This design was run with modified .lib files in place of the original ASAP7 PDK's. Gate delays, capacitances and power were changed (see the excerpt below), so these are not the results of the original ASAP7. The PDK's .lef, .gds and wire RC files are unchanged.

===== config.mk =====
export PLATFORM = asap7
export DESIGN_NAME = svi_reg_arbiter
export DESIGN_NICKNAME = d
export VERILOG_FILES = /design/src/rtl/svi_reg_arbiter.sv
export SDC_FILE = /design/constraint.sdc
export NUM_CORES = 1
export LEC_CHECK = 0
export ABC_AREA = 1
export BUFFER_PORTS_ARGS = -buffer_cell BUFx2_ASAP7_75t_R
export CAP_MARGIN = 20
export CORE_ASPECT_RATIO = 1.75
export CORE_MARGIN = 1
export CORE_UTILIZATION = 45
export CORNER = TC
export CTS_BUF_LIST = BUFx8_ASAP7_75t_R BUFx16f_ASAP7_75t_R
export CTS_CLUSTER_DIAMETER = 10
export DETAILED_ROUTE_END_ITERATION = 10
export PLACE_DENSITY = 0.66
export SLEW_MARGIN = 25
export SYNTH_ARGS = -nofsm -noshare
export SYNTH_HDL_FRONTEND = slang
export SYNTH_SLANG_ARGS = --single-unit
export TC_NLDM_LIB_FILES = /design/modified/asap7sc7p5t_AO_RVT_TT_nldm_211120.lib /design/modified/asap7sc7p5t_INVBUF_RVT_TT_nldm_220122.lib /design/modified/asap7sc7p5t_OA_RVT_TT_nldm_211120.lib /design/modified/asap7sc7p5t_SIMPLE_RVT_TT_nldm_211120.lib /design/modified/asap7sc7p5t_SEQ_RVT_TT_nldm_220123.lib

===== constraint.sdc =====
# times in ps, capacitances in fF
create_clock -name i_clk -period 1490 [get_ports i_clk]
set_input_delay 447 -clock i_clk [delete_from_list [all_inputs] [get_ports i_clk]]
set_output_delay 447 -clock i_clk [all_outputs]
set_load 2 [all_outputs]

===== src/rtl/svi_reg_arbiter.sv =====
// Round-robin arbiter that lets NREQ requesters write a shared 3-bit {z,y,x}
// register. A requester can lock the grant, and the lock is released if the owner stays idle too long.
module svi_reg_arbiter #(
   parameter int NREQ         = 3,
   parameter int LOCK_TIMEOUT = 16
) (
   input  logic                    i_clk,
   input  logic                    i_arst,
   input  logic                    i_srst,
   input  logic [NREQ-1:0]         i_req_valid,
   input  logic [NREQ-1:0]         i_req_lock,
   input  logic [3*NREQ-1:0]       i_req_data,
   input  logic [3*NREQ-1:0]       i_req_mask,
   output logic [NREQ-1:0]         o_req_ready,
   output logic                    o_z,
   output logic                    o_y,
   output logic                    o_x,
   output logic [$clog2(NREQ)-1:0] o_grant_idx,
   output logic                    o_busy,
   output logic                    o_timeout,
   output logic [7:0]              o_wr_count
);

   // state     | meaning
   // ST_ARB    | round-robin arbitration starting at ptr
   // ST_LOCKED | only owner may write; idle cycles counted toward forced release
   localparam logic [0:0] ST_ARB    = 1'b0;
   localparam logic [0:0] ST_LOCKED = 1'b1;

   localparam int         IW        = $clog2(NREQ);
   localparam logic [7:0] IDLE_LAST = 8'(LOCK_TIMEOUT - 1);

   logic [0:0]    state;
   logic [IW-1:0] owner;
   logic [IW-1:0] ptr;
   logic [7:0]    idle_cnt;

   logic [NREQ-1:0] ready_c;
   logic            found;
   int              idx;

   logic            acc_vld;
   logic [IW-1:0]   acc_idx;
   logic            acc_lock;
   logic [2:0]      acc_data;
   logic [2:0]      acc_mask;

   function automatic logic [IW-1:0] next_idx(input logic [IW-1:0] k);
      if (int'(k) == NREQ - 1) return '0;
      else                     return k + 1'b1;
   endfunction

   always_comb begin
      ready_c = '0;
      found   = 1'b0;
      idx     = 0;
      if (!i_srst) begin
         if (state == ST_LOCKED) begin
            ready_c[owner] = i_req_valid[owner];
         end else begin
            for (int i = 0; i < NREQ; i++) begin
               idx = int'(ptr) + i;
               if (idx >= NREQ) idx = idx - NREQ;
               if (!found && i_req_valid[idx]) begin
                  found        = 1'b1;
                  ready_c[idx] = 1'b1;
               end
            end
         end
      end
   end

   assign o_req_ready = ready_c;
   assign o_busy      = (state == ST_LOCKED);

   always_comb begin
      acc_vld  = 1'b0;
      acc_idx  = '0;
      acc_lock = 1'b0;
      acc_data = '0;
      acc_mask = '0;
      for (int k = 0; k < NREQ; k++) begin
         if (ready_c[k] && i_req_valid[k]) begin
            acc_vld  = 1'b1;
            acc_idx  = IW'(k);
            acc_lock = i_req_lock[k];
            acc_data = i_req_data[3*k +: 3];
            acc_mask = i_req_mask[3*k +: 3];
         end
      end
   end

   always_ff @(posedge i_clk or posedge i_arst) begin
      if (i_arst) begin
         state       <= ST_ARB;
         owner       <= '0;
         ptr         <= '0;
         idle_cnt    <= '0;
         o_z         <= 1'b0;
         o_y         <= 1'b0;
         o_x         <= 1'b0;
         o_grant_idx <= '0;
         o_timeout   <= 1'b0;
         o_wr_count  <= '0;
      end else if (i_srst) begin
         state       <= ST_ARB;
         owner       <= '0;
         ptr         <= '0;
         idle_cnt    <= '0;
         o_z         <= 1'b0;
         o_y         <= 1'b0;
         o_x         <= 1'b0;
         o_grant_idx <= '0;
         o_timeout   <= 1'b0;
         o_wr_count  <= '0;
      end else begin
         o_timeout <= 1'b0;
         if (acc_vld) begin
            if (acc_mask[2]) o_z <= acc_data[2];
            if (acc_mask[1]) o_y <= acc_data[1];
            if (acc_mask[0]) o_x <= acc_data[0];
            o_grant_idx <= acc_idx;
            o_wr_count  <= o_wr_count + 8'd1;
         end
         case (state)
            ST_ARB: begin
               if (acc_vld) begin
                  if (acc_lock) begin
                     state    <= ST_LOCKED;
                     owner    <= acc_idx;
                     idle_cnt <= '0;
                  end else begin
                     ptr <= next_idx(acc_idx);
                  end
               end
            end
            default: begin
               // In LOCKED any accepted beat is necessarily the owner's
               if (acc_vld) begin
                  idle_cnt <= '0;
                  if (!acc_lock) begin
                     state <= ST_ARB;
                     ptr   <= next_idx(owner);
                  end
               end else if (idle_cnt == IDLE_LAST) begin
                  state     <= ST_ARB;
                  ptr       <= next_idx(owner);
                  idle_cnt  <= '0;
                  o_timeout <= 1'b1;
               end else begin
                  idle_cnt <= idle_cnt + 8'd1;
               end
            end
         endcase
      end
   end

endmodule


===== asap7_excerpts/config.mk =====
# Excerpt of asap7/config.mk
# The design's config.mk overrides what is set with ?=.
export DONT_USE_CELLS          = *x1p*_ASAP7* *xp*_ASAP7*
export DONT_USE_CELLS          += SDF* ICG*
export MIN_ROUTING_LAYER       ?= M2
export MIN_CLK_ROUTING_LAYER   ?= M4
export MAX_ROUTING_LAYER       ?= M7

===== asap7_excerpts/tech.lef =====
# Excerpt of asap7/lef/asap7_tech_1x_201209.lef
LAYER M1
  TYPE ROUTING ;
  DIRECTION VERTICAL ;
  PITCH 0.036 ;
  WIDTH 0.018 ;
END M1
LAYER M2
  TYPE ROUTING ;
  DIRECTION HORIZONTAL ;
  WIDTH 0.018 ;
  PITCH 0.045 0.036 ;
END M2
LAYER M3
  TYPE ROUTING ;
  DIRECTION VERTICAL ;
  PITCH 0.036 ;
  WIDTH 0.018 ;
END M3
LAYER M4
  TYPE ROUTING ;
  DIRECTION HORIZONTAL ;
  PITCH 0.048 ;
  WIDTH 0.024 ;
END M4
LAYER M5
  TYPE ROUTING ;
  DIRECTION VERTICAL ;
  PITCH 0.048 ;
  WIDTH 0.024 ;
END M5
LAYER M6
  TYPE ROUTING ;
  DIRECTION HORIZONTAL ;
  PITCH 0.064 ;
  WIDTH 0.032 ;
END M6
LAYER M7
  TYPE ROUTING ;
  DIRECTION VERTICAL ;
  PITCH 0.064 ;
  WIDTH 0.032 ;
  TYPE ROUTING ;
  DIRECTION VERTICAL ;
END M7
# Excerpt of asap7/lef/asap7sc7p5t_28_R_1x_220121a.lef
SITE asap7sc7p5t
  CLASS CORE ;
  SIZE 0.054 BY 0.270 ;
END asap7sc7p5t

===== asap7_excerpts/setRC.tcl =====
# Excerpt of asap7/setRC.tcl
# Resistance in kohm and capacitance in fF, per um of wire. Final timing uses extracted values instead.
set_layer_rc -layer M2 -resistance 4.62311E-02 -capacitance 1.84542E-01
set_layer_rc -layer M3 -resistance 3.63251E-02 -capacitance 1.53955E-01
set_layer_rc -layer M4 -resistance 2.03083E-02 -capacitance 1.89434E-01
set_layer_rc -layer M5 -resistance 1.93005E-02 -capacitance 1.71593E-01
set_layer_rc -layer M6 -resistance 1.18619E-02 -capacitance 1.76146E-01
set_layer_rc -layer M7 -resistance 1.25311E-02 -capacitance 1.47030E-01
set_wire_rc -signal -resistance 3.23151E-02 -capacitance 1.73323E-01
set_wire_rc -clock -resistance 5.13971E-02 -capacitance 1.44549E-01

===== asap7_excerpts/modified/cells.lib =====
/* modified .lib (not the original values) */
/* Excerpt of the modified library that the flow read. Cells: for some kinds of gate, the type with
   the most instances after synthesis of the first run. It also covers part of the worst setup path
   after layout of the first run. Some of that path's arcs have their delay table, with only the
   index points near the path's slews and loads. Further tables are examples, with their first few
   index points only. All files have the units and conditions of the first. Other cells, attributes
   and tables are omitted. */
/* /design/modified/asap7sc7p5t_AO_RVT_TT_nldm_211120.lib (modified) */
library (asap7sc7p5t_AO_RVT_TT_nldm_211120) {
  delay_model : table_lookup;
  capacitive_load_unit (1,ff);
  leakage_power_unit : "1pW";
  time_unit : "1ps";
  voltage_unit : "1V";
  nom_voltage : 0.7;
  lu_table_template (delay_template_7x7_x1) {
    variable_1 : input_net_transition;
    variable_2 : total_output_net_capacitance;
  }
  cell (AO21x1_ASAP7_75t_R) {
    area : 0.08748;
    leakage_power () {
      value : 179.573;
    }
    pin (Y) {
      direction : output;
      function : "(A1 * A2) + (B)";
      max_capacitance : 46.08;
      timing () {
        related_pin : "A1";
        timing_sense : positive_unate;
        timing_type : combinational;
        cell_rise (delay_template_7x7_x1) {
          index_1 ("5, 10");
          index_2 ("0.72, 1.44, 2.88");
          values ( \
            "31.301, 37.4446, 48.6081", \
            "33.3809, 39.5215, 50.6748" \
          );
        }
      }
    }
    pin (A1) {
      direction : input;
      capacitance : 0.67279;
      rise_capacitance : 0.67279;
      fall_capacitance : 0.66245;
    }
    pin (A2) {
      direction : input;
      capacitance : 0.689724;
      rise_capacitance : 0.689724;
      fall_capacitance : 0.689228;
    }
    pin (B) {
      direction : input;
      capacitance : 0.690592;
      rise_capacitance : 0.683057;
      fall_capacitance : 0.690592;
    }
  }
}
/* /design/modified/asap7sc7p5t_INVBUF_RVT_TT_nldm_220122.lib (modified) */
library (asap7sc7p5t_INVBUF_RVT_TT_nldm_211120) {
  lu_table_template (delay_template_7x7_x1) {
    variable_1 : input_net_transition;
    variable_2 : total_output_net_capacitance;
  }
  cell (BUFx12f_ASAP7_75t_R) {
    area : 0.26244;
    leakage_power () {
      value : 810.36;
    }
    pin (Y) {
      direction : output;
      function : "A";
      max_capacitance : 368.64;
    }
    pin (A) {
      direction : input;
      capacitance : 2.24916;
      rise_capacitance : 2.24916;
      fall_capacitance : 2.24775;
    }
  }
  cell (BUFx2_ASAP7_75t_R) {
    area : 0.0729;
    pin (Y) {
      direction : output;
      function : "A";
      max_capacitance : 92.16;
      timing () {
        related_pin : "A";
        timing_sense : positive_unate;
        timing_type : combinational;
        cell_rise (delay_template_7x7_x1) {
          index_1 ("80, 160");
          index_2 ("1.44, 2.88");
          values ( \
            "61.9066, 68.1238", \
            "79.0305, 85.7915" \
          );
        }
        cell_fall (delay_template_7x7_x1) {
          index_1 ("5, 10, 20");
          index_2 ("5.76, 11.52, 23.04");
          values ( \
            "47.4015, 64.5319, 97.8698", \
            "50.4239, 67.5552, 100.954", \
            "56.6674, 73.9793, 107.362" \
          );
        }
      }
    }
    pin (A) {
      direction : input;
      capacitance : 0.512908;
      rise_capacitance : 0.512908;
      fall_capacitance : 0.512861;
    }
  }
  cell (INVx1_ASAP7_75t_R) {
    area : 0.04374;
    leakage_power () {
      value : 70.5991;
    }
    pin (Y) {
      direction : output;
      function : "!A";
      max_capacitance : 46.08;
      timing () {
        related_pin : "A";
        timing_sense : negative_unate;
        timing_type : combinational;
        cell_fall (delay_template_7x7_x1) {
          index_1 ("10, 20, 40, 80");
          index_2 ("1.44, 2.88");
          values ( \
            "15.9506, 23.2938", \
            "20.9977, 28.8907", \
            "27.9815, 38.5956", \
            "37.2371, 52.1187" \
          );
        }
      }
    }
    pin (A) {
      direction : input;
      capacitance : 0.737714;
      rise_capacitance : 0.737714;
      fall_capacitance : 0.73738;
    }
  }
}
/* /design/modified/asap7sc7p5t_OA_RVT_TT_nldm_211120.lib (modified) */
library (asap7sc7p5t_OA_RVT_TT_nldm_211120) {
  lu_table_template (delay_template_7x7_x1) {
    variable_1 : input_net_transition;
    variable_2 : total_output_net_capacitance;
  }
  power_lut_template (power_template_7x7_x1) {
    variable_1 : input_transition_time;
    variable_2 : total_output_net_capacitance;
  }
  cell (OAI21x1_ASAP7_75t_R) {
    area : 0.11664;
    leakage_power () {
      value : 149.891;
    }
    pin (Y) {
      direction : output;
      function : "(!A1 * !A2) + (!B)";
      max_capacitance : 46.08;
      timing () {
        related_pin : "A1";
        timing_sense : negative_unate;
        timing_type : combinational;
        cell_rise (delay_template_7x7_x1) {
          index_1 ("5, 10, 20");
          index_2 ("0.72, 1.44, 2.88");
          values ( \
            "11.778, 15.0268, 21.4744", \
            "13.5074, 16.7888, 23.2771", \
            "17.0945, 20.5462, 27.0571" \
          );
        }
      }
      internal_power () {
        related_pin : "B";
        when : "(!A1 * A2)";
        rise_power (power_template_7x7_x1) {
          index_1 ("5, 10, 20");
          index_2 ("0.72, 1.44");
          values ( \
            "0.20741, 0.209637", \
            "0.201368, 0.205403", \
            "0.198743, 0.199922" \
          );
        }
      }
    }
    pin (A1) {
      direction : input;
      capacitance : 1.04566;
      rise_capacitance : 1.04566;
      fall_capacitance : 1.03123;
    }
    pin (A2) {
      direction : input;
      capacitance : 0.895347;
      rise_capacitance : 0.895347;
      fall_capacitance : 0.895277;
    }
    pin (B) {
      direction : input;
      capacitance : 1.17565;
      rise_capacitance : 1.17364;
      fall_capacitance : 1.17565;
    }
  }
}
/* /design/modified/asap7sc7p5t_SIMPLE_RVT_TT_nldm_211120.lib (modified) */
library (asap7sc7p5t_SIMPLE_RVT_TT_nldm_211120) {
  lu_table_template (delay_template_7x7_x1) {
    variable_1 : input_net_transition;
    variable_2 : total_output_net_capacitance;
  }
  power_lut_template (power_template_7x7_x1) {
    variable_1 : input_transition_time;
    variable_2 : total_output_net_capacitance;
  }
  cell (AND3x1_ASAP7_75t_R) {
    area : 0.08748;
    leakage_power () {
      value : 222.68;
    }
    pin (Y) {
      direction : output;
      function : "(A * B * C)";
      max_capacitance : 46.08;
      timing () {
        related_pin : "A";
        timing_sense : positive_unate;
        timing_type : combinational;
        cell_rise (delay_template_7x7_x1) {
          index_1 ("10, 20");
          index_2 ("0.72, 1.44, 2.88");
          values ( \
            "36.6544, 42.7053, 52.8083", \
            "41.1829, 47.0598, 57.2624" \
          );
        }
      }
    }
    pin (A) {
      direction : input;
      capacitance : 0.513087;
      rise_capacitance : 0.512519;
      fall_capacitance : 0.513087;
    }
    pin (B) {
      direction : input;
      capacitance : 0.481123;
      rise_capacitance : 0.481123;
      fall_capacitance : 0.470758;
    }
    pin (C) {
      direction : input;
      capacitance : 0.480492;
      rise_capacitance : 0.480492;
      fall_capacitance : 0.469171;
    }
  }
  cell (NAND2x1_ASAP7_75t_R) {
    area : 0.08748;
    leakage_power () {
      value : 129.554;
    }
    pin (Y) {
      direction : output;
      function : "(!A) + (!B)";
      max_capacitance : 46.08;
      internal_power () {
        related_pin : "B";
        rise_power (power_template_7x7_x1) {
          index_1 ("5, 10");
          index_2 ("0.72, 1.44");
          values ( \
            "0.114398, 0.118949", \
            "0.109898, 0.113463" \
          );
        }
      }
    }
    pin (A) {
      direction : input;
      capacitance : 1.18822;
      rise_capacitance : 1.18822;
      fall_capacitance : 1.14477;
    }
    pin (B) {
      direction : input;
      capacitance : 1.1884;
      rise_capacitance : 1.18661;
      fall_capacitance : 1.1884;
    }
  }
  cell (NAND2x2_ASAP7_75t_R) {
    area : 0.1458;
    pin (Y) {
      direction : output;
      function : "(!A) + (!B)";
      max_capacitance : 92.16;
      timing () {
        related_pin : "A";
        timing_sense : negative_unate;
        timing_type : combinational;
        cell_rise (delay_template_7x7_x1) {
          index_1 ("20, 40");
          index_2 ("11.52, 23.04");
          values ( \
            "44.3384, 72.561", \
            "53.7741, 81.6266" \
          );
        }
      }
    }
    pin (A) {
      direction : input;
      capacitance : 2.30646;
      rise_capacitance : 2.30646;
      fall_capacitance : 2.21705;
    }
    pin (B) {
      direction : input;
      capacitance : 2.44742;
      rise_capacitance : 2.44577;
      fall_capacitance : 2.44742;
    }
  }
  cell (NOR2x1_ASAP7_75t_R) {
    area : 0.08748;
    leakage_power () {
      value : 131.3;
    }
    pin (Y) {
      direction : output;
      function : "(!A * !B)";
      max_capacitance : 46.08;
    }
    pin (A) {
      direction : input;
      capacitance : 0.981333;
      rise_capacitance : 0.944468;
      fall_capacitance : 0.981333;
    }
    pin (B) {
      direction : input;
      capacitance : 0.996836;
      rise_capacitance : 0.996836;
      fall_capacitance : 0.994416;
    }
  }
  cell (NOR2x2_ASAP7_75t_R) {
    area : 0.1458;
    pin (Y) {
      direction : output;
      function : "(!A * !B)";
      max_capacitance : 92.16;
      timing () {
        related_pin : "A";
        timing_sense : negative_unate;
        timing_type : combinational;
        cell_rise (delay_template_7x7_x1) {
          index_1 ("80, 160");
          index_2 ("2.88, 5.76");
          values ( \
            "42.9704, 57.2043", \
            "53.7555, 72.9237" \
          );
        }
      }
    }
    pin (A) {
      direction : input;
      capacitance : 1.89217;
      rise_capacitance : 1.82539;
      fall_capacitance : 1.89217;
    }
    pin (B) {
      direction : input;
      capacitance : 2.00981;
      rise_capacitance : 2.00981;
      fall_capacitance : 2.00265;
    }
  }
  cell (OR3x1_ASAP7_75t_R) {
    area : 0.08748;
    leakage_power () {
      value : 133.362;
    }
    pin (Y) {
      direction : output;
      function : "(A) + (B) + (C)";
      max_capacitance : 46.08;
      timing () {
        related_pin : "A";
        timing_sense : positive_unate;
        timing_type : combinational;
        cell_rise (delay_template_7x7_x1) {
          index_1 ("5, 10, 20");
          index_2 ("0.72, 1.44, 2.88");
          values ( \
            "25.1459, 30.9298, 41.9215", \
            "28.313, 34.086, 45.095", \
            "33.7467, 39.5337, 50.5549" \
          );
        }
      }
    }
    pin (A) {
      direction : input;
      capacitance : 0.703896;
      rise_capacitance : 0.703896;
      fall_capacitance : 0.7014;
    }
    pin (B) {
      direction : input;
      capacitance : 0.658144;
      rise_capacitance : 0.644674;
      fall_capacitance : 0.658144;
    }
    pin (C) {
      direction : input;
      capacitance : 0.658484;
      rise_capacitance : 0.643758;
      fall_capacitance : 0.658484;
    }
  }
  cell (TIEHIx1_ASAP7_75t_R) {
    area : 0.04374;
    leakage_power () {
      value : 1.3854;
    }
    pin (H) {
      direction : output;
      function : "1";
    }
  }
  cell (XOR2x2_ASAP7_75t_R) {
    area : 0.16038;
    leakage_power () {
      value : 313.476;
    }
    pin (Y) {
      direction : output;
      function : "(A * !B) + (!A * B)";
      max_capacitance : 92.16;
      timing () {
        related_pin : "A";
        timing_sense : positive_unate;
        timing_type : combinational;
        when : "!B";
        cell_rise (delay_template_7x7_x1) {
          index_1 ("5, 10, 20");
          index_2 ("1.44, 2.88");
          values ( \
            "43.6749, 51.082", \
            "45.9621, 53.3641", \
            "50.2029, 57.5704" \
          );
        }
      }
    }
    pin (A) {
      direction : input;
      capacitance : 1.04975;
      rise_capacitance : 0.956628;
      fall_capacitance : 1.04975;
    }
    pin (B) {
      direction : input;
      capacitance : 1.10812;
      rise_capacitance : 1.10812;
      fall_capacitance : 1.09934;
    }
  }
}
/* /design/modified/asap7sc7p5t_SEQ_RVT_TT_nldm_220123.lib (modified) */
library (asap7sc7p5t_SEQ_RVT_TT_nldm_220123) {
  lu_table_template (delay_template_7x7) {
    variable_1 : input_net_transition;
    variable_2 : total_output_net_capacitance;
  }
  power_lut_template (passive_power_template_7x1) {
    variable_1 : input_transition_time;
  }
  cell (DFFASRHQNx1_ASAP7_75t_R) {
    area : 0.37908;
    leakage_power () {
      value : 441.489;
    }
    pin (QN) {
      direction : output;
      function : "IQN";
      max_capacitance : 46.08;
      timing () {
        related_pin : "CLK";
        timing_sense : non_unate;
        timing_type : rising_edge;
        cell_rise (delay_template_7x7) {
          index_1 ("5, 10, 20");
          index_2 ("0.72, 1.44");
          values ( \
            "76.929, 84.7089", \
            "79.5161, 87.2934", \
            "84.5491, 92.3525" \
          );
        }
      }
    }
    pin (CLK) {
      direction : input;
      capacitance : 0.523076;
      rise_capacitance : 0.523076;
      fall_capacitance : 0.521038;
      internal_power () {
        when : "(!D * !RESETN * !SETN * !QN)";
        rise_power (passive_power_template_7x1) {
          index_1 ("5, 10, 20");
          values ( \
            "0.248323, 0.24562, 0.241082" \
          );
        }
      }
    }
    pin (D) {
      direction : input;
      capacitance : 0.634697;
      rise_capacitance : 0.634697;
      fall_capacitance : 0.631393;
    }
    pin (RESETN) {
      direction : input;
      capacitance : 0.835963;
      rise_capacitance : 0.835963;
      fall_capacitance : 0.833176;
    }
    pin (SETN) {
      direction : input;
      capacitance : 1.21978;
      rise_capacitance : 1.21728;
      fall_capacitance : 1.21978;
    }
    ff (IQN,IQNN) {
      clear : "!SETN";
      clocked_on : "CLK";
      next_state : "!D";
      preset : "!RESETN";
    }
  }
}

# results with the modified .lib
# Word level (Yosys, flattened, before mapping)
# Cells that the tools add are included.
# word_totals
reg_bits	27
output_inout_bits	18
word_cells	163
# op_classes
n_addsub	9
order_cmp	11
n_eq_ne	6
n_mux	99
bitwise_logic	3
n_reduce_logical	25
# ops
op	n
$mux 32	9
$ge 32x1->1 const B	3
$lt 32x4->1 const B	3
$mux 8	8
$mux 3	15
$mux 1	43
$mux 2	16
$add 8x1->8 const B	2
$reduce_bool 2->1	5
$logic_and 1x1->1	9
$reduce_bool 3->1	3
$bmux 1 s2	4
$demux 1 s2	4
$eq 8x4->1 const B	1
$reduce_and 2->1	4
$sub 3x2->4 const B	2
$ge 3x2->1 const B	2
$ne 3x3->1 const B	2
$or 3x3->3	2
$add 2x1->2 const B	2
$eq 2x2->1 const B	2
$reduce_and 4->1	1
$add 2x1->3 const B	1
$add 2x2->3 const B	1
8 further kinds	9

# Depth between registers and ports, before layout
# Gate-level depths: netlist of the first run.
# depth
word_depth	29
mapped_depth	16
depth_no_buf	15

# Worst setup path before layout of the first run
# OpenSTA, ideal clock, no wires.
# synth_timing
kind	input to output
start	input i_srst
end	output o_req_ready[1]
arrival_ps	700.3
slack_ps	342.7
stages	6
path_cell_list	BUFx6f > NOR2x2 > AND2x4 > AND3x1 > INVx1 > NAND2x2
# synth_between
elab_chain_cells	1
# synth_rtl
item	line	source
start: declaration	9	input logic i_srst,
$mux 3	57	if (!i_srst) begin
end: declaration	14	output logic [NREQ-1:0] o_req_ready,
# Every way passes these cells.

# Worst setup path in the final report of the first run
# Ends and elaborated chain as after synthesis.

# Use of the excerpt's cells after synthesis of the first run
# synth_cells_by_type
lib_cell	n	total_area_um2
INVx1	49	2.143
NAND2x1	36	3.149
OAI21x1	31	3.616
DFFASRHQNx1	27	10.235
XOR2x2	10	1.604
NOR2x1	10	0.875
NAND2x2	8	1.166
NOR2x2	5	0.729
AO21x1	5	0.437
AND3x1	4	0.350
OR3x1	3	0.262
BUFx12f	2	0.525
TIEHIx1	1	0.044
other types (17)	45	5.832
total	236	30.968

# Slew, load and delay along the final worst setup path of the first run
# Loads are pin plus wire capacitance. Wire resistance can move a delay away from a plain table lookup.
# layout_launch
kind	input to output
input_arrival_ps	447.0
# layout_path_arcs
lib_cell	arc	edges	input_wire_delay_ps	in_slew_ps	fanout	load_cap_fF	cell_delay_ps	t_out_ps
BUFx2	A->Y	fall->fall	0.0	0.1	9	12.48	62.8	509.9
NOR2x2	A->Y	fall->rise	3.2	87.4	4	4.31	51.1	564.2
AND2x4	B->Y	rise->rise	0.3	65.3	3	2.52	50.4	614.8
AND3x1	A->Y	rise->rise	0.1	19.4	2	1.94	50.2	665.2
INVx1	A->Y	rise->fall	0.1	38.4	1	2.26	33.3	698.6
NAND2x2	A->Y	fall->rise	0.2	38.5	9	12.40	54.5	753.2
BUFx2	A->Y	rise->rise	2.0	81.4	1	2.14	65.2	820.4
# layout_path_end
arrival_ps	820.6
t_required_ps	1043.0
slack_ps	222.4

# results with the modified .lib
==> out/metrics.csv, run 1 <==
stage;metric;value;unit
cells_and_area;fin_area;37.4;µm²
place;dpl.cell_count;382;
synthesis;synth_cell_types;30;
route;routedWlPerCell;1.40;µm
place;place.port_buffers;44;
cells_and_area;syn_to_final_growth;20.9;%
clocking;cts_setup_buffers;0;
clocking;clockRootBuffer;BUFx8;
worst_setup_path;end_kind;output port;
power;p_seq_share;30.1;%
cells_and_area;utilization;55.8;%
hold_path;hp-class;reg2reg;
worst_setup_path;ff2ff_path_depth;13;
synthesis;yosysSeqAreaShare;33.1;%
sta;finalSetupViolations;0;
power;leakage;35.4;nW
place;hpwl;445;µm
sta;tightest_slew;204;ps
cells_and_area;drive_above_1_share;28.8;%
sta;fin_crit_sh;85.1;%
worst_setup_path;reg2reg_to;ptr[0]$_DFFE_PP0P_;
cells_and_area;final_common_cell;INVx1;
power;peakVddDrop;0.575;mV
worst_setup_path;cp_max_fo;9;
floorplan;die_y;13.0;µm
route;via_count;2107;
place;place_ws;223;ps
floorplan;core;67.1;µm²
cells_and_area;diodes;0;
global_route;grt_pass1_wl;902;µm
route;post-route-drc-count;0;
worst_setup_path;critPathLaunchType;primary input;
global_route;grtUsageTotal;6.59;%
power;switching_share;56.6;%
clocking;cts_tree;done;
worst_setup_path;r2r_slack;787;ps
power;p_sw;0.0000497;W
cells_and_area;fin_nets;334;
global_route;grt_overflow;0;
cells_and_area;mostFrequentLayoutCells;INVx1 (48), BUFx2 (44), NAND2x1 (36);
synthesis;synth-seq-cells;27;
cells_and_area;n_fill_cell;415;
power;pwr-share-clk;14.3;%
sta;tns;0;ps
worst_setup_path;cp.arrival;821;ps
place;placed_area;36.8;µm²
sta;grt_setup_unrepaired;false;
worst_setup_path;crit_type;in2out;
floorplan;die_x;8.27;µm
route;drt_iter0_markers;34;
floorplan;pin_count;45;
clocking;clkTransAtPathRegs;34;ps
sta;hold_viol;0;
sta;drv_slew;0;
power;power.density;2340;nW/µm²
power;combPwrFrac;55.6;%
outcome;status;complete, no violations;
route;drtAntennaViolNets;0;
clocking;numCtsBuffers;3;
sta;fmax;789;MHz
sta;layout_setup_ws;222;ps
sta;finalClockSkew;4.01;ps
sta;slew_headroom;36.3;%
clocking;clkLatencyLatePin;88;ps
worst_setup_path;required;1043;ps
clocking;cts.sinks;27;
synthesis;syn_area_per_cell;0.131;µm²
route;vias_per_cell;5.46;
worst_setup_path;startpoint;i_srst;
power;p_int;0.0000380;W
cells_and_area;final_cells;386;
synthesis;postSynthCellCount;236;
hold_path;min-delay-start;idle_cnt[2]$_DFFE_PP0P_;
sta;finalCriticalPeriod;1268;ps
route;drtPass1Iterations;2;
hold_path;hold-path-endpoint;idle_cnt[2]$_DFFE_PP0P_;
hold_path;holdPathStages;1;
floorplan;start_util;46.2;%
global_route;grt_start_max_net_pins;28;
place;gp_congestion;0.543;
worst_setup_path;r2r-start;ptr[0]$_DFFE_PP0P_;
job;drv_cap;0;
synthesis;syn-cell-area;31.0;µm²
global_route;grt_pass1_vias;2157;
clocking;htree_levels;1;
floorplan;rows;40;
synthesis;yosysWarnings;1;
clocking;clockBufferDepth;2;
clocking;cts_resized;0;
floorplan;dieArea;107;µm²
route;routed_wirelength;542;µm
clocking;cts_hold_buf;0;
## cell usage after synthesis
library cell | count | area, µm²
TIEHIx1 | 1 | 0.0437
NAND2x1 | 36 | 3.15
BUFx12f | 2 | 0.525
NAND3x1 | 10 | 1.60
OR3x1 | 3 | 0.262
INVx3 | 2 | 0.146
NOR2x1 | 10 | 0.875
AND2x4 | 1 | 0.146
AND2x2 | 2 | 0.175
INVx2 | 1 | 0.0583
INVx4 | 2 | 0.175
AND3x1 | 4 | 0.350
OAI22x1 | 8 | 1.17
DFFASRHQNx1 | 27 | 10.2
OAI21x1 | 31 | 3.62
AND5x1 | 3 | 0.350
AOI21x1 | 3 | 0.350
BUFx6f | 2 | 0.292
XNOR2x2 | 1 | 0.160
NOR2x2 | 5 | 0.729
NAND2x2 | 8 | 1.17
OR5x1 | 1 | 0.117
OR4x1 | 1 | 0.102
OR2x2 | 1 | 0.0875
INVx1 | 49 | 2.14
OA21x2 | 5 | 0.510
XOR2x2 | 10 | 1.60
AND4x1 | 1 | 0.102
AO21x1 | 5 | 0.437
NAND3x2 | 1 | 0.292
## through the flow
step | total power (W) | hold WS, ps
after global routing | 0.0000920 | 83.9
after detailed placement | 0.0000763 | 83.4
final | 0.0000878 | 81.1
after CTS | 0.0000888 | 81.7
after global placement | 0.0000759 | 81.9
after floorplan | 0.0000700 | 80.5
## sequential cells by signal, summed over array words and instances, names as in the netlist
register	flops
o_busy	1
o_timeout	1
idle_cnt	8
ptr	2
o_grant_idx	2
o_x	1
o_y	1
o_wr_count	8
owner	2
o_z	1
## power by group through the flow
stage / combinational [W] / clock, W / sequential [W]
2_1_floorplan: 0.0000455 / 0 / 0.0000245
3_3_place_gp: 0.0000490 / 0 / 0.0000269
3_5_place_dp: 0.0000492 / 0 / 0.0000271
4_1_cts: 0.0000494 / 0.0000129 / 0.0000265
5_1_grt: 0.0000517 / 0.0000135 / 0.0000268
6_report: 0.0000488 / 0.0000126 / 0.0000264
## kinds of logic after synthesis
logic type	synth area share, %
compound gates	19.6
xor+xnor	5.70
buf+inv	10.8
flops	33.1
other cells	0.141
simple gates	30.7
## per-layer routing
| metal | GRT usage, % | vias to the layer above | wire, µm |
|---|---|---|---|
| M1 | - | 854 | - |
| M5 | 3.53 | 0 | 33 |
| M2 | 11.8 | 1158 | 179 |
| M7 | 0 | - | 0 |
| M3 | 14.9 | 65 | 297 |
| M4 | 1.76 | 30 | 31 |
| M6 | 0 | 0 | 0 |
## worst max-delay path, stage by stage
cell and delay (ps):
BUFx2 63, NOR2x2 51, AND2x4 50, AND3x1 50
INVx1 33, NAND2x2 54, BUFx2 65
## worst max-delay path by stage
| stage | endpoint | slack, ps | depth (start not counted) |
|---|---|---|---|
| after floorplan | o_req_ready[1] | 343 | 6 |
| after global placement | o_req_ready[1] | 225 | 7 |
| after detailed placement | o_req_ready[1] | 223 | 7 |
| after CTS | o_req_ready[1] | 222 | 7 |
| after global routing | o_req_ready[1] | 207 | 7 |
| final | o_req_ready[1] | 222 | 7 |
## layout make-up
| class | instances | area, µm² | share of cell area (%) |
|---|---|---|---|
| tie | 27 | 1.18 | 3.16 |
| clock inverter | 1 | 0.0583 | 0.156 |
| multi-input combinational | 150 | 17.4 | 46.4 |
| clock buffer | 3 | 0.525 | 1.40 |
| inverter | 54 | 2.54 | 6.78 |
| tap | 80 | 2.33 | 6.23 |
| sequential | 27 | 10.2 | 27.3 |
| timing repair buffer | 44 | 3.21 | 8.57 |
(Power assumes the default switching activity.)
==> run 2, diff against run 1 <==
CORE_MARGIN = 2   (was 1)
# results with the modified .lib
==> out/metrics.csv, run 2 (synthesis gave the netlist of run 1 again) <==
stage;metric;value;unit;change
outcome;status;complete, no violations;;
floorplan;pin_count;45;;unchanged
floorplan;start_util;46.2;%;unchanged
route;routed_wirelength;571;µm;+5.4%
cells_and_area;diodes;0;;unchanged
global_route;grtUsageTotal;4.69;%;-1.9 points
route;drtPass1Iterations;3;;+1
route;drtAntennaViolNets;0;;unchanged
clocking;htree_levels;1;;unchanged
clocking;cts_resized;0;;unchanged
clocking;cts_hold_buf;0;;unchanged
route;post-route-drc-count;0;;unchanged
sta;tns;0;ps;unchanged
route;via_count;2057;;-2.4%
clocking;cts.sinks;27;;unchanged
sta;finalSetupViolations;0;;unchanged
job;drv_cap;0;;unchanged
route;m4_wirelength;27;µm;-13%
cells_and_area;drive_above_1_share;28.4;%;-0.33 points
route;wl_m2;207;µm;+16%
clocking;clockRootBuffer;BUFx8;;
worst_setup_path;cp_cell_sequence;BUFx2 -> NOR2x2 -> AND2x4 -> AND3x1 -> INVx1 -> NAND2x2 -> BUFx2;;
worst_setup_path;required;1043;ps;about the same
worst_setup_path;end_kind;output port;;
worst_setup_path;crit_family;simple AND/OR/NAND/NOR gates;;
worst_setup_path;slowest_stage;BUFx2;;
floorplan;core;67.1;µm²;unchanged
clocking;cts_setup_buffers;0;;unchanged
global_route;grt_overflow;0;;unchanged
worst_setup_path;cp_max_fo;9;;unchanged
sta;finalCriticalPeriod;1270;ps;+1.91 ps
power;power.density;2340;nW/µm²;-0.28%
place;place.port_buffers;44;;unchanged
sta;finalClockSkew;3.34;ps;-0.666 ps
power;total_power;0.0000875;W;-0.31%
cells_and_area;fin_nets;334;;unchanged
route;vias_per_cell;5.33;;-2.4%
worst_setup_path;critPathLaunchType;primary input;;
global_route;grt_pass1_wl;962;µm;+6.7%
clocking;cts_tree;done;;
cells_and_area;syn_to_final_growth;20.8;%;about the same
hold_path;min-delay-start;idle_cnt[2]$_DFFE_PP0P_;;
floorplan;die_x;10.3;µm;+24%
clocking;numCtsBuffers;3;;unchanged
clocking;clkTransAtPathRegs;33;ps;about the same
sta;tightest_slew;203;ps;-1.27 ps
power;leakage;35.4;nW;about the same
floorplan;rows;40;;unchanged
global_route;grt_pass1_vias;2026;;-6.1%
power;peakVddDrop;0.581;mV;+1.1%
worst_setup_path;crit_type;in2out;;
route;routedWlPerCell;1.48;µm;+5.4%
worst_setup_path;cp.arrival;823;ps;+2 ps
clocking;clkLatencyLatePin;87;ps;about the same
sta;grt_setup_unrepaired;false;;
worst_setup_path;worst_path_largest_cell_delay;65;ps;about the same
worst_setup_path;cp.buffers_inverters;3;;unchanged
sta;drv_slew;0;;unchanged
global_route;grt_start_max_net_pins;28;;unchanged
cells_and_area;largestRegisters;idle_cnt x8, o_wr_count x8;;
sta;slew_headroom;36.7;%;+0.40 points
worst_setup_path;r2r-start;ptr[0]$_DFFE_PP0P_;;
sta;hold_viol;0;;unchanged
place;gp_congestion;0.548;;+0.88%
sta;hold_ws;80.9;ps;-0.151 ps
worst_setup_path;startpoint;i_srst;;
floorplan;dieArea;154;µm²;+43%
place;hpwl;472;µm;+6.2%
cells_and_area;final_common_cell;INVx1;;
sta;fmax;788;MHz;-0.15%
hold_path;hp-class;reg2reg;;
route;wl_m3;287;µm;-3.4%
route;drt_iter0_markers;42;;+24%
cells_and_area;mostFrequentLayoutCells;INVx1 (49), BUFx2 (44), NAND2x1 (36);;
clocking;clockBufferDepth;2;;unchanged
worst_setup_path;crit_top_cell;BUFx2;;
floorplan;die_y;15.0;µm;+15%
sta;fin_crit_sh;85.2;%;+0.13 points
## run 2: cell count changes in the layout (fill, tap and decap cells not counted)
cell / change
INVx1: +1
INVx2: -1
## run 2: report_power, final
part / switching (W) / leakage (nW) / internal [W] / total, W
registers: 0.00000631 / 6.16 / 0.0000201 / 0.0000264
logic: 0.0000360 / 28.4 / 0.0000127 / 0.0000488
clock network: 0.00000712 / 0.744 / 0.00000524 / 0.0000124
total: 0.0000494 / 35.4 / 0.0000380 / 0.0000875
## run 2: layout make-up
class                      instances  area [µm²]
inverter                          54        2.54
tie                               27        1.18
clock buffer                       3       0.525
sequential                        27        10.2
timing repair buffer              44        3.21
tap                               80        2.33
fill                             399        29.7
multi-input combinational        150        17.4
clock inverter                     1      0.0437
## run 2: metal layers
metal	GRT usage, %	up-vias	part of all wire [%]
M7	0	-	0
M6	0	0	0
M5	2.98	0	8.6
M4	1.33	32	4.7
M3	9.56	79	50
M2	9.10	1092	36
M1	-	854	-
## run 2: worst paths after layout
path | end | slack, ps | depth (start not counted)
worst max register to register | ptr[1]$_DFFE_PP0P_ | 788 | 13
min in group asynchronous | idle_cnt[1]$_DFFE_PP0P_ | 401 | 2
worst min register to register | idle_cnt[2]$_DFFE_PP0P_ | 81 | 1
worst min-delay path | idle_cnt[2]$_DFFE_PP0P_ | 81 | 1
worst max-delay path | o_req_ready[1] | 220 | 7
max in group asynchronous | idle_cnt[6]$_DFFE_PP0P_ | 1046 | 2
## run 2: through the flow
step / utilization [%] / instances / instance area (µm²) / setup slack, ps
after floorplan: - / 262 / 32.1 / 343
after global placement: 54.9 / 382 / 36.8 / 224
after detailed placement: 54.9 / 382 / 36.8 / 219
after CTS: 55.8 / 386 / 37.4 / 219
after global routing: 55.8 / 386 / 37.4 / 206
final: 55.8 / 386 / 37.4 / 220
==> run 3, diff against run 2 <==
BUFFER_PORTS_ARGS = -buffer_cell BUFx4_ASAP7_75t_R   (was -buffer_cell BUFx2_ASAP7_75t_R)
# results with the modified .lib
==> out/metrics.csv, run 3 (synthesis gave the netlist of run 1 again) <==
stage;metric;value;unit;change
route;routedWlPerCell;1.50;µm;+1.6%
cells_and_area;largestRegisters;idle_cnt x8, o_wr_count x8;;
hold_path;hp-class;reg2reg;;
clocking;clockBufferDepth;2;;unchanged
worst_setup_path;cp.arrival;825;ps;+2 ps
sta;tns;0;ps;unchanged
place;gp_congestion;0.549;;+0.22%
outcome;status;complete, no violations;;
worst_setup_path;cp_cell_sequence;BUFx4 -> NOR2x2 -> AND2x4 -> AND3x1 -> INVx1 -> NAND2x2 -> BUFx4;;
worst_setup_path;required;1043;ps;about the same
worst_setup_path;crit_type;in2out;;
clocking;clkTransAtPathRegs;33;ps;about the same
clocking;cts_setup_buffers;0;;unchanged
sta;finalSetupViolations;0;;unchanged
place;place_ws;218;ps;-1.20 ps
sta;hold_ws;80.4;ps;-0.578 ps
sta;hold_viol;0;;unchanged
global_route;grt_overflow;0;;unchanged
floorplan;die_x;10.3;µm;unchanged
clocking;cts_tree;done;;
global_route;grt_pass1_wl;967;µm;+0.52%
global_route;grt_pass1_vias;2110;;+4.1%
floorplan;rows;40;;unchanged
floorplan;pin_count;45;;unchanged
clocking;cts_resized;0;;unchanged
place;placed_area;38.1;µm²;+3.5%
cells_and_area;fin_nets;334;;unchanged
global_route;grtUsageTotal;4.79;%;+0.096 points
power;peakVddDrop;0.662;mV;+14%
floorplan;core;67.1;µm²;unchanged
floorplan;die_y;15.0;µm;unchanged
cells_and_area;mostFrequentLayoutCells;INVx1 (48), BUFx4 (44), NAND2x1 (36);;
job;drv_cap;0;;unchanged
route;drt_iter0_markers;33;;-21%
place;hpwl;480;µm;+1.5%
sta;fin_crit_sh;85.4;%;+0.15 points
power;power.density;2320;nW/µm²;-0.58%
worst_setup_path;crit_top_cell;BUFx4;;
worst_setup_path;slowest_stage;BUFx4;;
worst_setup_path;end_kind;output port;;
clocking;numCtsBuffers;3;;unchanged
floorplan;dieArea;154;µm²;unchanged
sta;tightest_slew;202;ps;-0.599 ps
route;drtPass1Iterations;2;;-1
route;drtAntennaViolNets;0;;unchanged
worst_setup_path;worst_path_largest_cell_delay;79;ps;+14 ps
worst_setup_path;critPathLaunchType;primary input;;
place;place.port_buffers;44;;unchanged
floorplan;start_util;46.2;%;unchanged
cells_and_area;syn_to_final_growth;25.0;%;
sta;grt_setup_unrepaired;false;;
cells_and_area;diodes;0;;unchanged
clocking;htree_levels;1;;unchanged
clocking;cts.sinks;27;;unchanged
global_route;grt_start_max_net_pins;28;;unchanged
worst_setup_path;cp_max_fo;9;;unchanged
clocking;clockRootBuffer;BUFx8;;
route;via_count;2100;;+2.1%
power;leakage;38.1;nW;+7.8%
cells_and_area;fin_area;38.7;µm²;+3.5%
cells_and_area;final_common_cell;INVx1;;
cells_and_area;drive_above_1_share;28.8;%;+0.33 points
sta;fmax;786;MHz;-0.17%
sta;finalClockSkew;3.65;ps;+0.305 ps
sta;drv_slew;0;;unchanged
sta;layout_setup_ws;218;ps;-2.20 ps
route;post-route-drc-count;0;;unchanged
route;vias_per_cell;5.44;;+2.1%
worst_setup_path;r2r_slack;790;ps;about the same
sta;finalCriticalPeriod;1272;ps;+2.20 ps
sta;slew_headroom;36.9;%;+0.19 points
clocking;clkLatencyLatePin;88;ps;about the same
route;routed_wirelength;580;µm;+1.6%
clocking;cts_hold_buf;0;;unchanged
run 3: changes by cell type in the layout (fill, tap and decap cells not counted):
cell,previous run,this run
BUFx2,44,0
BUFx4,0,44
INVx1,49,48
INVx2,2,3
run 3: where the power goes:
part	switching [W]	internal (W)	total [W]
clock network	0.00000722	0.00000527	0.0000125
registers	0.00000624	0.0000201	0.0000263
logic	0.0000362	0.0000149	0.0000512
run 3: per-stage QoR:
stage          cells   power, W  util, %
2_1_floorplan    262  0.0000700        -
3_3_place_gp     382  0.0000784     56.8
3_5_place_dp     382  0.0000786     56.8
4_1_cts          386  0.0000912     57.7
5_1_grt          386  0.0000948     57.7
6_report         386  0.0000900     57.7
run 3: worst max-delay path: cells and delay by family:
family / cells / cell delay (ps)
simple gates: 4 / 199
buf+inv: 3 / 174
run 3: final cells by class:
type,instances,area [µm²]
Tap cell,80,2.33
Sequential cell,27,10.2
Timing Repair Buffer,44,4.49
Clock buffer,3,0.525
Clock inverter,1,0.0583
Fill cell,388,28.4
Inverter,54,2.54
Tie cell,27,1.18
Multi-Input combinational cell,150,17.4
run 3: path summary, 6_finish.rpt:
check	end	startpoint	cells after the start
setup / recovery	o_req_ready[1]	i_srst	7
hold / removal	idle_cnt[2]$_DFFE_PP0P_	idle_cnt[2]$_DFFE_PP0P_	1
setup reg to reg	ptr[1]$_DFFE_PP0P_	ptr[0]$_DFFE_PP0P_	13
hold reg to reg	idle_cnt[2]$_DFFE_PP0P_	idle_cnt[2]$_DFFE_PP0P_	1
max in group asynchronous	o_x$_DFFE_PP0P_	i_arst	2
min in group asynchronous	o_wr_count[1]$_DFFE_PP0P_	i_arst	2
run 3: layer usage:
layer / wire (µm) / track usage (%)
M2: 198 / 8.75
M3: 306 / 10.3
M4: 32 / 1.41
M5: 42 / 2.82
M6: 0 / 0
M7: 0 / 0
